[config.mk]
export PLATFORM = ihp-sg13g2
export DESIGN_NAME = read_fetch_flat
export DESIGN_NICKNAME = d
export VERILOG_FILES = /design/src/rtl/tpu_pkg.sv /design/src/rtl/read_fetch_if.sv /design/src/rtl/rd_skid_fifo.sv /design/src/rtl/read_fetch.sv /design/src/flat_wrapper.sv
export SDC_FILE = /design/constraint.sdc
export NUM_CORES = 1
export LEC_CHECK = 0
export ABC_AREA = 1
export BUFFER_PORTS_ARGS = -buffer_cell sg13g2_buf_1
export CAP_MARGIN = 25
export CORE_AREA = 35 35 150 153
export CTS_BUF_LIST = sg13g2_buf_16
export CTS_CLUSTER_DIAMETER = 200
export DETAILED_ROUTE_END_ITERATION = 10
export DIE_AREA = 0 0 185 188
export SLEW_MARGIN = 15
export SYNTH_ARGS = -nofsm -noshare
export SYNTH_HDL_FRONTEND = slang
export SYNTH_SLANG_ARGS = --single-unit
[constraint.sdc]
create_clock -name clk -period 1.2 [get_ports clk]
set_input_delay 0.24 -clock clk [delete_from_list [all_inputs] [get_ports clk]]
set_output_delay 0.24 -clock clk [all_outputs]
set_load 0.01 [all_outputs]
[src/rtl/tpu_pkg.sv]
// rtl/tpu_pkg.sv - shared state encodings and default widths for the buffer read path
package tpu_pkg;
  localparam int DEF_DATA_W = 16;
  localparam int DEF_ADDR_W = 10;

  typedef enum logic [1:0] {
    ST_IDLE  = 2'd0,
    ST_FETCH = 2'd1,
    ST_DRAIN = 2'd2,
    ST_DONE  = 2'd3
  } rf_state_e;
endpackage

[src/rtl/read_fetch_if.sv]
// rtl/read_fetch_if.sv - SRAM read port plus valid/ready word stream of read_fetch
interface read_fetch_if import tpu_pkg::*; #(
  parameter int datawith = DEF_DATA_W,
  parameter int ADDR_W   = DEF_ADDR_W
);
  logic                mem_en;
  logic [ADDR_W-1:0]   mem_addr;
  logic [datawith-1:0] mem_rdata;
  logic [datawith-1:0] data_out;
  logic                data_valid;
  logic                data_ready;
  logic                data_last;

  modport master (
    output mem_en, mem_addr, data_out, data_valid, data_last,
    input  mem_rdata, data_ready
  );

  modport slave (
    input  mem_en, mem_addr, data_out, data_valid, data_last,
    output mem_rdata, data_ready
  );
endinterface

[src/rtl/rd_skid_fifo.sv]
// rtl/rd_skid_fifo.sv - 2-entry fall-through skid FIFO for SRAM read data
module rd_skid_fifo import tpu_pkg::*; #(
  parameter int W = DEF_DATA_W
) (
  input  logic         clk,
  input  logic         rst_n,
  input  logic         push,
  input  logic [W-1:0] push_data,
  input  logic         pop,
  output logic [1:0]   count,
  output logic         head_valid,
  output logic [W-1:0] head_data
);
  logic [W-1:0] mem_q [2];
  logic [W-1:0] mem_d [2];
  logic         wr_ptr_q, wr_ptr_d;
  logic         rd_ptr_q, rd_ptr_d;
  logic [1:0]   count_q, count_d;
  logic         wr, rd;

  // An empty FIFO presents the arriving word directly; if it is taken at once it is never stored.
  always_comb begin
    wr       = push && !((count_q == 2'd0) && pop);
    rd       = pop && (count_q != 2'd0);
    mem_d    = mem_q;
    wr_ptr_d = wr_ptr_q;
    rd_ptr_d = rd_ptr_q;
    count_d  = count_q;
    if (wr) begin
      mem_d[wr_ptr_q] = push_data;
      wr_ptr_d        = !wr_ptr_q;
    end
    if (rd) begin
      rd_ptr_d = !rd_ptr_q;
    end
    case ({wr, rd})
      2'b10:   count_d = count_q + 2'd1;
      2'b01:   count_d = count_q - 2'd1;
      default: count_d = count_q;
    endcase
  end

  always_ff @(posedge clk or negedge rst_n) begin
    if (!rst_n) begin
      mem_q[0] <= '0;
      mem_q[1] <= '0;
      wr_ptr_q <= 1'b0;
      rd_ptr_q <= 1'b0;
      count_q  <= 2'd0;
    end else begin
      mem_q    <= mem_d;
      wr_ptr_q <= wr_ptr_d;
      rd_ptr_q <= rd_ptr_d;
      count_q  <= count_d;
    end
  end

  assign count      = count_q;
  assign head_valid = (count_q != 2'd0) || push;
  assign head_data  = (count_q != 2'd0) ? mem_q[rd_ptr_q] : (push ? push_data : '0);
endmodule

[src/rtl/read_fetch.sv]
// rtl/read_fetch.sv - burst read of ROWS words from buffer SRAM into the array feeder stream
module read_fetch import tpu_pkg::*; #(
  parameter int datawith = DEF_DATA_W,
  parameter int ROWS     = 8,
  parameter int ADDR_W   = DEF_ADDR_W
) (
  input  logic              clk,
  input  logic              rst_n,
  input  logic              read_start,
  input  logic [ADDR_W-1:0] addr_src,
  output logic              read_done,
  output logic              busy,
  read_fetch_if.master      bus
);
  localparam int               CNT_W    = $clog2(ROWS + 1);
  localparam logic [CNT_W-1:0] LAST_IDX = CNT_W'(ROWS - 1);

  rf_state_e           state_q, state_d;
  logic [ADDR_W-1:0]   base_q, base_d;
  logic [CNT_W-1:0]    issue_cnt_q, issue_cnt_d;
  logic [CNT_W-1:0]    pop_cnt_q, pop_cnt_d;
  logic                inflight_q, inflight_d;
  logic [1:0]          fifo_count;
  logic                head_valid;
  logic [datawith-1:0] head_data;
  logic                pop;
  logic                issue;

  rd_skid_fifo #(.W(datawith)) u_fifo (
    .clk        (clk),
    .rst_n      (rst_n),
    .push       (inflight_q),
    .push_data  (bus.mem_rdata),
    .pop        (pop),
    .count      (fifo_count),
    .head_valid (head_valid),
    .head_data  (head_data)
  );

  assign pop = head_valid && bus.data_ready;

  always_comb begin
    state_d     = state_q;
    base_d      = base_q;
    issue_cnt_d = issue_cnt_q;
    pop_cnt_d   = pop ? pop_cnt_q + 1'b1 : pop_cnt_q;
    issue       = 1'b0;
    read_done   = 1'b0;
    case (state_q)
      ST_IDLE: begin
        if (read_start) begin
          base_d      = addr_src;
          issue_cnt_d = '0;
          pop_cnt_d   = '0;
          state_d     = ST_FETCH;
        end
      end
      ST_FETCH: begin
        // Credit check: stored + in-flight words, less the one leaving now, must leave a free slot.
        issue = ({1'b0, fifo_count} + {2'b00, inflight_q}) < (3'd2 + {2'b00, pop});
        if (issue) begin
          issue_cnt_d = issue_cnt_q + 1'b1;
          if (issue_cnt_q == LAST_IDX) begin
            state_d = ST_DRAIN;
          end
        end
      end
      ST_DRAIN: begin
        if (pop && (pop_cnt_q == LAST_IDX)) begin
          state_d = ST_DONE;
        end
      end
      default: begin
        read_done = 1'b1;
        state_d   = ST_IDLE;
      end
    endcase
    inflight_d = issue;
  end

  always_ff @(posedge clk or negedge rst_n) begin
    if (!rst_n) begin
      state_q     <= ST_IDLE;
      base_q      <= '0;
      issue_cnt_q <= '0;
      pop_cnt_q   <= '0;
      inflight_q  <= 1'b0;
    end else begin
      state_q     <= state_d;
      base_q      <= base_d;
      issue_cnt_q <= issue_cnt_d;
      pop_cnt_q   <= pop_cnt_d;
      inflight_q  <= inflight_d;
    end
  end

  assign bus.mem_en     = issue;
  assign bus.mem_addr   = base_q + ADDR_W'(issue_cnt_q);
  assign bus.data_out   = head_data;
  assign bus.data_valid = head_valid;
  assign bus.data_last  = head_valid && (pop_cnt_q == LAST_IDX);
  assign busy           = (state_q != ST_IDLE);
endmodule

[src/flat_wrapper.sv]
// flat-port wrapper written by rule: the top's interface ports become plain ports
module read_fetch_flat import tpu_pkg::*;
#(
  parameter int datawith = DEF_DATA_W,
  parameter int ROWS     = 8,
  parameter int ADDR_W   = DEF_ADDR_W
)
  (clk, rst_n, read_start, addr_src, read_done, busy, bus_mem_en, bus_mem_addr, bus_data_out, bus_data_valid, bus_data_last, bus_mem_rdata, bus_data_ready);
  read_fetch_if #(.datawith(datawith), .ADDR_W(ADDR_W)) bus_i ();
  input  logic clk;
  input  logic rst_n;
  input  logic read_start;
  input  logic [ADDR_W-1:0] addr_src;
  output logic read_done;
  output logic busy;
  output wire logic [$bits(bus_i.mem_en)-1:0] bus_mem_en;
  output wire logic [$bits(bus_i.mem_addr)-1:0] bus_mem_addr;
  output wire logic [$bits(bus_i.data_out)-1:0] bus_data_out;
  output wire logic [$bits(bus_i.data_valid)-1:0] bus_data_valid;
  output wire logic [$bits(bus_i.data_last)-1:0] bus_data_last;
  input wire logic [$bits(bus_i.mem_rdata)-1:0] bus_mem_rdata;
  input wire logic [$bits(bus_i.data_ready)-1:0] bus_data_ready;
  assign bus_mem_en = bus_i.mem_en;
  assign bus_mem_addr = bus_i.mem_addr;
  assign bus_data_out = bus_i.data_out;
  assign bus_data_valid = bus_i.data_valid;
  assign bus_data_last = bus_i.data_last;
  assign bus_i.mem_rdata = bus_mem_rdata;
  assign bus_i.data_ready = bus_data_ready;
  read_fetch #(.datawith(datawith), .ROWS(ROWS), .ADDR_W(ADDR_W)) u_core (.clk(clk), .rst_n(rst_n), .read_start(read_start), .addr_src(addr_src), .read_done(read_done), .busy(busy), .bus(bus_i));
endmodule
==> results of run 1 <==
[metrics by stage]
stage               cells  utilization [%]
floorplan             339                -
global placement      444             46.4
detailed placement    444             46.4
CTS                   482             54.8
global route          489             55.8
finish                489             55.8
[worst max path at each step]
| stage | to | depth (start not counted) |
|---|---|---|
| final | bus_mem_addr[9] | 11 |
| after global routing | bus_mem_addr[9] | 11 |
| after CTS | bus_mem_addr[9] | 11 |
| after detailed placement | bus_mem_addr[9] | 11 |
| after global placement | bus_mem_addr[9] | 11 |
| after floorplan | bus_mem_addr[9] | 10 |
[area by class of cell]
class                      instances  area (sq um)
clock buffer                      17           771
clock inverter                    14          76.2
fill                             726          5750
inverter                          41           234
multi-input combinational        226          2120
sequential                        57          2810
timing repair buffer             134          1250
[registers in the layout, summed over array words and instances, names as in the netlist]
name,flops
u_core.inflight_q,1
u_core.u_fifo.wr_ptr_q,1
u_core.pop_cnt_q,4
u_core.base_q,10
u_core.state_q,2
u_core.issue_cnt_q,4
u_core.u_fifo.rd_ptr_q,1
u_core.u_fifo.mem_q,32
u_core.u_fifo.count,2
[worst register-to-register path, stage by stage, from the launching register on]
cell      delay, ps
dfrbpq_2        190
nor2_2          100
buf_1           110
nand2_1         100
nand3_1          70
buf_2           130
buf_1           160
nand2_1          80
o21ai_1          40
[power groups by stage]
stage | Clock [mW] | Combinational (mW) | Sequential (mW)
2_1_floorplan | 0 | 2.06 | 4.10
3_3_place_gp | 0 | 3.27 | 4.16
3_5_place_dp | 0 | 3.34 | 4.18
4_1_cts | 2.86 | 3.75 | 4.19
5_1_grt | 2.95 | 4.36 | 4.26
6_report | 2.83 | 3.90 | 4.19
[layout by cell type, fill, tap and decap left out]
cell type,count
o21ai_1,58
nor2_1,11
and3_1,1
nor2_2,3
nand2_2,9
nand2_1,51
buf_1,84
buf_4,3
xor2_1,7
inv_2,3
nor3_2,3
buf_2,35
a21oi_2,1
dfrbpq_2,7
xnor2_1,4
dfrbpq_1,50
a21oi_1,11
nand3_1,20
nand2b_1,32
mux2_1,6
nor3_1,3
buf_8,12
inv_4,1
inv_1,51
mux2_2,1
nand3b_1,1
nor2b_1,4
buf_16,17
[repair_timing]
item / in CTS / in global routing
resized for setup: 55 / 18
setup buffers: 8 / 7
endpoints found under the setup margin: 25 / 44
pin swaps: 9 / 12
[routing by layer]
layer / vias up / part of all wire, % / GRT usage (%)
Metal1: 1429 / - / -
Metal2: 1166 / 55 / 10.9
Metal3: 21 / 44 / 7.31
Metal4: 0 / 0.56 / 0
Metal5: - / 0 / 0
[cell families (layout without fill, tap and decap cells)]
kind of cell              count (synthesis)  count (layout)
DFF                                      57              57
xor gates and xnor gates                 11              11
and+or+nand+nor                         138             138
muxes                                     7               7
buffers and inverters                    56             206
AOI/OAI and AO/OA                        70              70
==> impl_metrics.tcl, run 1 <==
set metrics [dict create \
    crit_type "reg2out" \
    dr_wl_metal3_um 5060 \
    maxCapViolations 0 \
    synth_top_area_share_pct 53.8 \
    first_iter_violations 66 \
    synth_flop_cell "dfrbpq_1" \
    arrival_ps 1350 \
    cts_sinks 57 \
    dr_wl_metal4_um 64 \
    p_total_mw 10.9 \
    via_per_inst 5.35 \
    cp.buffers_inverters 1 \
    cpMostUsedCell "nand2_2" \
    cp-end-kind "output pin" \
    r2r_slack_ps 100 \
    p_comb_share_pct 35.7 \
    skew_ps 6.10 \
    ir_drop_mv 45.6 \
    power.density_nw_per_um2 1500 \
    fin_nets 507 \
    worstPathRequired_ps 960 \
    grt_max_degree 17 \
    p_int_mw 7.80 \
    maxSlewHeadroom_pct 90.6 \
    antenna_left 0 \
    grt_pass1_wl_um 17500 \
    yosys.cell_types.count 19 \
    grt_overflow 0 \
    route.vias.total 2616 \
    syn_area_per_cell_sq_um 15.3 \
    track_usage_pct 4.47 \
    floorplan.die_area_sq_um 34800 \
    cts_inserted_buffers 17 \
    synth-xor-area-share_pct 3.07 \
    drt-wirelength-per-cell_um 23.5 \
    slowest_delay_ps 190 \
    holdWs_ps 191 \
    hold_end "u_core.base_q[6]" \
    failed_checks "max-fanout violations, negative setup slack" \
    startpoint "u_core.base_q[1]" \
    min_from "addr_src[6]" \
    hold_buffers 0 \
    grt_setup_unrepaired "true" \
    hold_viol_final 0 \
    finalWeightedCongestion 0.530 \
    netlist_area_sq_um 5190 \
    cts_max_level 4 \
    drc 0 \
    wl_metal2_um 6370 \
    die_h_um 188 \
    start_kind "flip-flop" \
    path_delay_family "simple AND/OR/NAND/NOR gates" \
    min_path_cells 3 \
    yosysWarnings 1 \
    cp_max_fo 3 \
    n_tap_cell 0 \
    cts_tree "done" \
    synth.largest_area_cell "dfrbpq_1" \
    initial_core_util_pct 39.9 \
    firstDrtPassIters 4 \
    p_seq_share_pct 38.4 \
    grt_pass1_vias 2745 \
    setup_slack_ps -394 \
    syn_nets 369 \
    cts.clk_slew.worst_paths_ps 20 \
    fp-row-count 30 \
    fin_area_sq_um 7260 \
    synth_most_common_cell "o21ai_1" \
    leakage_nw 414 \
    cpMaxStageDelayCell "dfrbpq_2" \
    root_buffer "buf_16" \
    post-place-ws_ps -215 \
    yosys-mux-area-fraction_pct 2.48 \
    max_freq_ghz 0.628 \
    status "finished with violations" \
    fin_crit_ps 1590 \
    tns_ps -2000 \
    reg2reg_to "u_core.u_fifo.mem_q[6]" \
    finalMaxSlewViolations 0 \
    reg2reg_from "u_core.u_fifo.count[0]" \
    setup_viol 11 \
    synth_common_cells "o21ai_1, dfrbpq_1, nand2_1, inv_1, nand2b_1" \
    synth_compound_area_share_pct 12.2 \
    hold_class "in2reg" \
    synth_comb_area_leader "simple AND/OR/NAND/NOR gates" \
    dpl_cell_area_sq_um 6040 \
    final_layout_size_suffix_gt1_share_pct 19.4 \
    postSynthCellCount 339 \
    die_w_um 185 \
    switching_share_pct 28.6 \
    crit_chain "nor2_2 -> o21ai_1 -> nand2_1 -> nand2_2 -> nand2_2 -> nand2_2 -> nand3_1 -> nor3_2 -> nand3_1 -> nand2_2 -> buf_8" \
    drv_fanout 1 \
    clkPwrFrac_pct 25.9 \
    antenna_found_initial 0 \
    clkLatencyLatePin_ps 210 \
    synthSimpleGateAreaFrac_pct 22.1 \
    io_buffer_count 60 \
    drt-total-wl_um 11500 \
    ios 61 \
    core-area_sq_um 13000 \
    synth_area_leaders "dfrbpq_1, o21ai_1, nand2_1" \
    place_hpwl_um 8740 \
    seq_area_frac_synth_pct 53.8 \
    cts_buffer_depth 2 \
    min_period_over_period_pct 133 \
    area_delta_synth_final_pct 39.7 \
    worst_pin_slew_ps 236 \
    n_antenna_cell 0 \
    rr_worst_depth 8 \
    switchingPower_mw 3.12 \
    yosys_register_bits 57 \
]
Note: power is estimated with default switching activity, not from simulation.
==> inputs of run 2 (changes only) <==
--- a/config.mk
+++ b/config.mk
@@ -8,12 +8,13 @@
 export ABC_AREA = 1
 export BUFFER_PORTS_ARGS = -buffer_cell sg13g2_buf_1
 export CAP_MARGIN = 25
-export CORE_AREA = 35 35 150 153
+export CORE_AREA = 35 35 155 158
 export CTS_BUF_LIST = sg13g2_buf_16
 export CTS_CLUSTER_DIAMETER = 200
 export DETAILED_ROUTE_END_ITERATION = 10
-export DIE_AREA = 0 0 185 188
+export DIE_AREA = 0 0 190 193
 export SLEW_MARGIN = 15
 export SYNTH_ARGS = -nofsm -noshare
 export SYNTH_HDL_FRONTEND = slang
+export SYNTH_HIERARCHICAL = 1
 export SYNTH_SLANG_ARGS = --single-unit
==> impl_metrics.tcl, run 2 <==
set metrics [dict create \
    dp.cells 492 \
    clkLatencyLatePin_ps 210 \
    largest_register "u_core/u_fifo/mem_q" \
    leakage_nw 443 \
    synth_flop_cell "dfrbpq_1" \
    cts_buffer_depth 2 \
    cp_max_fo 3 \
    place_hpwl_um 10100 \
    status "finished with violations" \
    die_w_um 190 \
    antenna_found_initial 0 \
    finalWeightedCongestion 0.498 \
    fin_cells 556 \
    p_total_mw 11.3 \
    grt_pass1_wl_um 19600 \
    synth_common_cells "nand2_1, dfrbpq_1, inv_1, nand2b_1, nand4_1" \
    cts_tree "done" \
    synthSimpleGateAreaFrac_pct 33.4 \
    final_common_cell "buf_1" \
    grt_setup_unrepaired "true" \
    drt-wirelength-per-cell_um 23.4 \
    drv_fanout 1 \
    synth_comb_area_leader "simple AND/OR/NAND/NOR gates" \
    first_iter_violations 140 \
    reg2reg_from "u_core/u_fifo/count[0]" \
    ios 61 \
    yosys-mux-area-fraction_pct 2.25 \
    yosysWarnings 5 \
    die_h_um 193 \
    reg.largest.list "u_core/u_fifo/mem_q (32), u_core/base_q (10)" \
    hold_class "in2reg" \
    r2r_slack_ps 10 \
    setup_viol 24 \
    via_per_inst 5.53 \
    drc 0 \
    core-area_sq_um 14000 \
    n_tap_cell 0 \
    synth.largest_area_cell "dfrbpq_1" \
    route.vias.total 3073 \
    synth_top_area_share_pct 49.5 \
    finalMaxSlewViolations 0 \
    antenna_left 0 \
    cts.clk_slew.worst_paths_ps 20 \
    crit_type "reg2out" \
    cts_max_level 4 \
    fin_nets 573 \
    setup_slack_ps -412 \
    track_usage_pct 4.73 \
    worstPathRequired_ps 960 \
    fin_crit_ps 1610 \
    arrival_ps 1370 \
    failed_checks "max-fanout violations, negative setup slack" \
    seq_area_frac_synth_pct 49.5 \
    synth_most_common_cell "nand2_1" \
    start_kind "flip-flop" \
    max_freq_ghz 0.620 \
    reg2reg_to "u_core/state_q[0]" \
    syn_area_per_cell_sq_um 14.8 \
    rr_worst_depth 11 \
    hold_end "u_core/base_q[7]" \
    final_cell_mix "buf_1, nand2_1, dfrbpq_1" \
    area_delta_synth_final_pct 37.9 \
    initial_core_util_pct 40.3 \
    synth-xor-area-share_pct 2.57 \
    hold_viol_final 0 \
    cts_sinks 57 \
    floorplan.die_area_sq_um 36700 \
    synth_area_leaders "dfrbpq_1, nand2_1, nand4_1" \
    cts_inserted_buffers 17 \
    fp-row-count 31 \
    largest_reg_flops 32 \
    firstDrtPassIters 4 \
    grt_max_degree 17 \
    maxSlewHeadroom_pct 91.9 \
    root_buffer "buf_16" \
    grt_overflow 0 \
    syn_nets 412 \
    yosys.cell_types.count 24 \
    power.density_nw_per_um2 1450 \
    ir_drop_mv 21.3 \
    netlist_area_sq_um 5650 \
    yosys_register_bits 57 \
    worst_pin_slew_ps 202 \
    grt_pass1_vias 2970 \
    maxCapViolations 0 \
    skew_ps 6.42 \
    drt-total-wl_um 13000 \
    min_period_over_period_pct 134 \
    postSynthCellCount 382 \
    io_buffer_count 60 \
    final_layout_size_suffix_gt1_share_pct 18.3 \
    min_from "addr_src[7]" \
    synth_compound_area_share_pct 5.08 \
    min_path_cells 3 \
    cp-end-kind "output pin" \
    n_antenna_cell 0 \
]
-- run 2: kinds of logic (layout without fill, tap and decap cells) --
family | Yosys count | in the layout
AOI/OAI and AO/OA | 31 | 31
buffers and inverters | 58 | 232
xor gates and xnor gates | 10 | 10
DFF | 57 | 57
and+or+nand+nor | 219 | 219
muxes | 7 | 7
-- run 2: metal layers --
metal / vias up / part of all wire, % / track usage (%) / wire (um)
Metal3: 73 / 40 / 7.04 / 5230
Metal2: 1365 / 57 / 12.5 / 7410
Metal1: 1635 / - / - / -
Metal4: 0 / 2.9 / 0 / 382
Metal5: - / 0 / 0 / 0
-- run 2: worst max path at each step --
stage | startpoint | to | slack [ps]
2_1_floorplan | u_core/issue_cnt_q[0] | bus_mem_addr[8] | -80
3_3_place_gp | u_core/base_q[0] | bus_mem_addr[9] | -140
4_1_cts | u_core/issue_cnt_q[0] | bus_mem_addr[9] | -440
6_report | u_core/base_q[0] | bus_mem_addr[8] | -410
3_5_place_dp | u_core/base_q[0] | bus_mem_addr[9] | -220
5_1_grt | u_core/base_q[1] | bus_mem_addr[9] | -540
-- run 2: metrics by stage --
stage / setup WS (ps) / cell area [sq um] / TNS (ps) / hold slack (ps) / utilization [%]
3_3_place_gp: -139 / 6450 / -430 / 274 / 46.1
2_1_floorplan: -84.7 / 5650 / -165 / 263 / -
5_1_grt: -536 / 7790 / -5550 / 195 / 55.6
6_report: -412 / 7790 / -2720 / 212 / 55.6
4_1_cts: -443 / 7610 / -2790 / 189 / 54.3
3_5_place_dp: -218 / 6450 / -652 / 278 / 46.1
-- run 2: area by class of cell --
type | count | area (sq um)
fill | 787 | 6220
clock inverter | 15 | 81.6
sequential | 57 | 2810
clock buffer | 17 | 771
inverter | 38 | 229
multi-input combinational | 267 | 2480
timing repair buffer | 162 | 1420
-- run 2: what timing repair did --
item                                   in CTS  in global routing
gates resized for setup                    48                 23
endpoints found under the hold margin       0                  0
setup endpoints to repair                  24                 28
hold buffers                                0                  0
setup buffers                              21                 17
pin swaps                                   9                 15
-- run 2: power by group --
| part | internal (mW) | total (mW) | switching [mW] |
|---|---|---|---|
| registers | 3.82 | 4.16 | 0.339 |
| clock network | 2.08 | 2.85 | 0.775 |
| logic | 2.04 | 4.28 | 2.24 |
-- run 2: critical path, cell delays in order, from the launching register on --
cell      delay [ps]
dfrbpq_2         180
nand2_2           50
o21ai_1          120
nand2_1           90
nand2_2           50
nand2_2           50
nand2_2           40
nand3_1          130
nor3_2           150
buf_2            110
xor2_1            90
buf_2            100
==> inputs of run 3 (changes only) <==
--- a/config.mk
+++ b/config.mk
@@ -9,7 +9,6 @@
 export BUFFER_PORTS_ARGS = -buffer_cell sg13g2_buf_1
 export CAP_MARGIN = 25
 export CORE_AREA = 35 35 155 158
-export CTS_BUF_LIST = sg13g2_buf_16
 export CTS_CLUSTER_DIAMETER = 200
 export DETAILED_ROUTE_END_ITERATION = 10
 export DIE_AREA = 0 0 190 193
==> impl_metrics.tcl, run 3 (synthesized netlist as in run 2, its figures left out) <==
set metrics [dict create \
    reg.largest.list "u_core/u_fifo/mem_q (32), u_core/base_q (10)" \
    fin_util_pct 54.9 \
    cts_tree "done" \
    finalWeightedCongestion 0.498 \
    min_path_cells 3 \
    p_comb_share_pct 44.3 \
    slowest_delay_ps 190 \
    crit_type "reg2out" \
    start_kind "flip-flop" \
    switchingPower_mw 3.34 \
    setup_viol 37 \
    fin_nets 573 \
    io_buffer_count 60 \
    clkLatencyLatePin_ps 330 \
    drt-total-wl_um 13400 \
    die_h_um 193 \
    grt_pass1_wl_um 19800 \
    max_freq_ghz 0.583 \
    hold_end "u_core/base_q[7]" \
    worst_pin_slew_ps 210 \
    r2r_slack_ps -110 \
    cts_inserted_buffers 17 \
    maxCapViolations 0 \
    n_tap_cell 0 \
    fin_cells 556 \
    startpoint "u_core/base_q[0]" \
    finalMaxSlewViolations 0 \
    grt_overflow 0 \
    cts_max_level 4 \
    reg2reg_to "u_core/issue_cnt_q[1]" \
    drv_fanout 1 \
    firstDrtPassIters 4 \
    path_delay_family "simple AND/OR/NAND/NOR gates" \
    hold_class "in2reg" \
    status "finished with violations" \
    drc 0 \
    ios 61 \
    grt_max_degree 17 \
    final_common_cell "buf_1" \
    antenna_left 0 \
    root_buffer "buf_4" \
    min_period_over_period_pct 143 \
    ir_drop_mv 33.7 \
    first_iter_violations 167 \
    p_seq_share_pct 39.6 \
    clkPwrFrac_pct 16.1 \
    largest_register "u_core/u_fifo/mem_q" \
    setup_slack_ps -515 \
    place_hpwl_um 10100 \
    cpMaxStageDelayCell "dfrbpq_2" \
    dp.cells 492 \
    grt_pass1_vias 2990 \
    cp.buffers_inverters 2 \
    grt_setup_unrepaired "true" \
    core-area_sq_um 14000 \
    tns_ps -6000 \
    die_w_um 190 \
    fin_crit_ps 1710 \
    track_usage_pct 4.81 \
    p_int_mw 7.22 \
    cp_max_fo 3 \
    cts_sinks 57 \
    arrival_ps 1470 \
    cts_buffer_depth 2 \
    leakage_nw 441 \
    failed_checks "max-fanout violations, negative setup slack" \
    floorplan.die_area_sq_um 36700 \
    power.density_nw_per_um2 1370 \
    crit_chain "nand2_2 -> o21ai_1 -> nand2_1 -> nand2_2 -> nand2_2 -> nand2_2 -> nand3_1 -> buf_1 -> nor2_2 -> nand3_1 -> nand2_1 -> nand2_1 -> buf_2" \
    p_total_mw 10.6 \
    final_cell_mix "buf_1, nand2_1, buf_2, dfrbpq_1, nand2_2" \
    cts.clk_slew.worst_paths_ps 30 \
    hold_viol_final 0 \
    route.vias.total 3057 \
    area_delta_synth_final_pct 36.2 \
    rr_worst_depth 14 \
    drt-wirelength-per-cell_um 24.0 \
    fp-row-count 31 \
    reg2reg_from "u_core/u_fifo/count[0]" \
    hold_buffers 0 \
    min_from "addr_src[7]" \
    worstPathRequired_ps 960 \
    skew_ps 6.20 \
    initial_core_util_pct 40.3 \
    maxSlewHeadroom_pct 91.6 \
    final_layout_size_suffix_gt1_share_pct 27.9 \
    cp-end-kind "output pin" \
    switching_share_pct 31.6 \
    largest_reg_flops 32 \
    antenna_found_initial 0 \
    n_antenna_cell 0 \
    cpMostUsedCell "nand2_2" \
    via_per_inst 5.50 \
]
[run 3: through the flow]
| step | worst slack (ps) | hold WS, ps | instance area [sq um] |
|---|---|---|---|
| 3_3_place_gp | -139 | 274 | 6450 |
| 6_report | -515 | 86.2 | 7690 |
| 4_1_cts | -536 | 72.2 | 7310 |
| 3_5_place_dp | -218 | 278 | 6450 |
| 2_1_floorplan | -84.7 | 263 | 5650 |
| 5_1_grt | -654 | 74.7 | 7690 |
[run 3: worst min-delay path, delay by kind of cell]
| family | cells | cell delay [ps] |
|---|---|---|
| compound gates | 1 | 30 |
| buf+inv | 1 | 50 |
| simple gates | 1 | 60 |
[run 3: timing repair]
| item | 4_1_cts | 5_1_grt |
|---|---|---|
| setup endpoints to repair | 26 | 62 |
| gates resized for setup | 54 | 79 |
| gates cloned | 0 | 0 |
| pin swaps | 10 | 16 |
| setup buffers | 26 | 18 |
[run 3: final cells by class]
cell class,instances,area [sq um]
clock inverters,7,38.1
flip-flops and latches,57,2810
clock buffers,25,450
fillers,809,6320
inverters,38,241
multi-input cells,267,2620
repair buffers,162,1530
[run 3: power by group through the flow]
stage / clock, mW / sequential (mW) / combinational [mW]
detailed placement: 0 / 4.15 / 3.63
floorplan: 0 / 4.07 / 2.29
global placement: 0 / 4.12 / 3.54
global route: 1.83 / 4.25 / 5.17
finish: 1.70 / 4.19 / 4.68
CTS: 1.72 / 4.14 / 4.23
[run 3: worst max path at each step]
stage	slack [ps]	cells after the start	to
3_3_place_gp	-140	11	bus_mem_addr[9]
3_5_place_dp	-220	11	bus_mem_addr[9]
5_1_grt	-650	13	bus_mem_addr[9]
6_report	-510	13	bus_mem_addr[9]
2_1_floorplan	-80	9	bus_mem_addr[8]
4_1_cts	-540	11	bus_mem_addr[9]
[run 3: routing by layer]
layer / vias to the layer above / GRT usage (%) / wire length (um)
Metal1: 1637 / - / -
Metal2: 1340 / 12.8 / 7760
Metal3: 80 / 7.09 / 5240
Metal4: 0 / 0 / 352
Metal5: - / 0 / 0
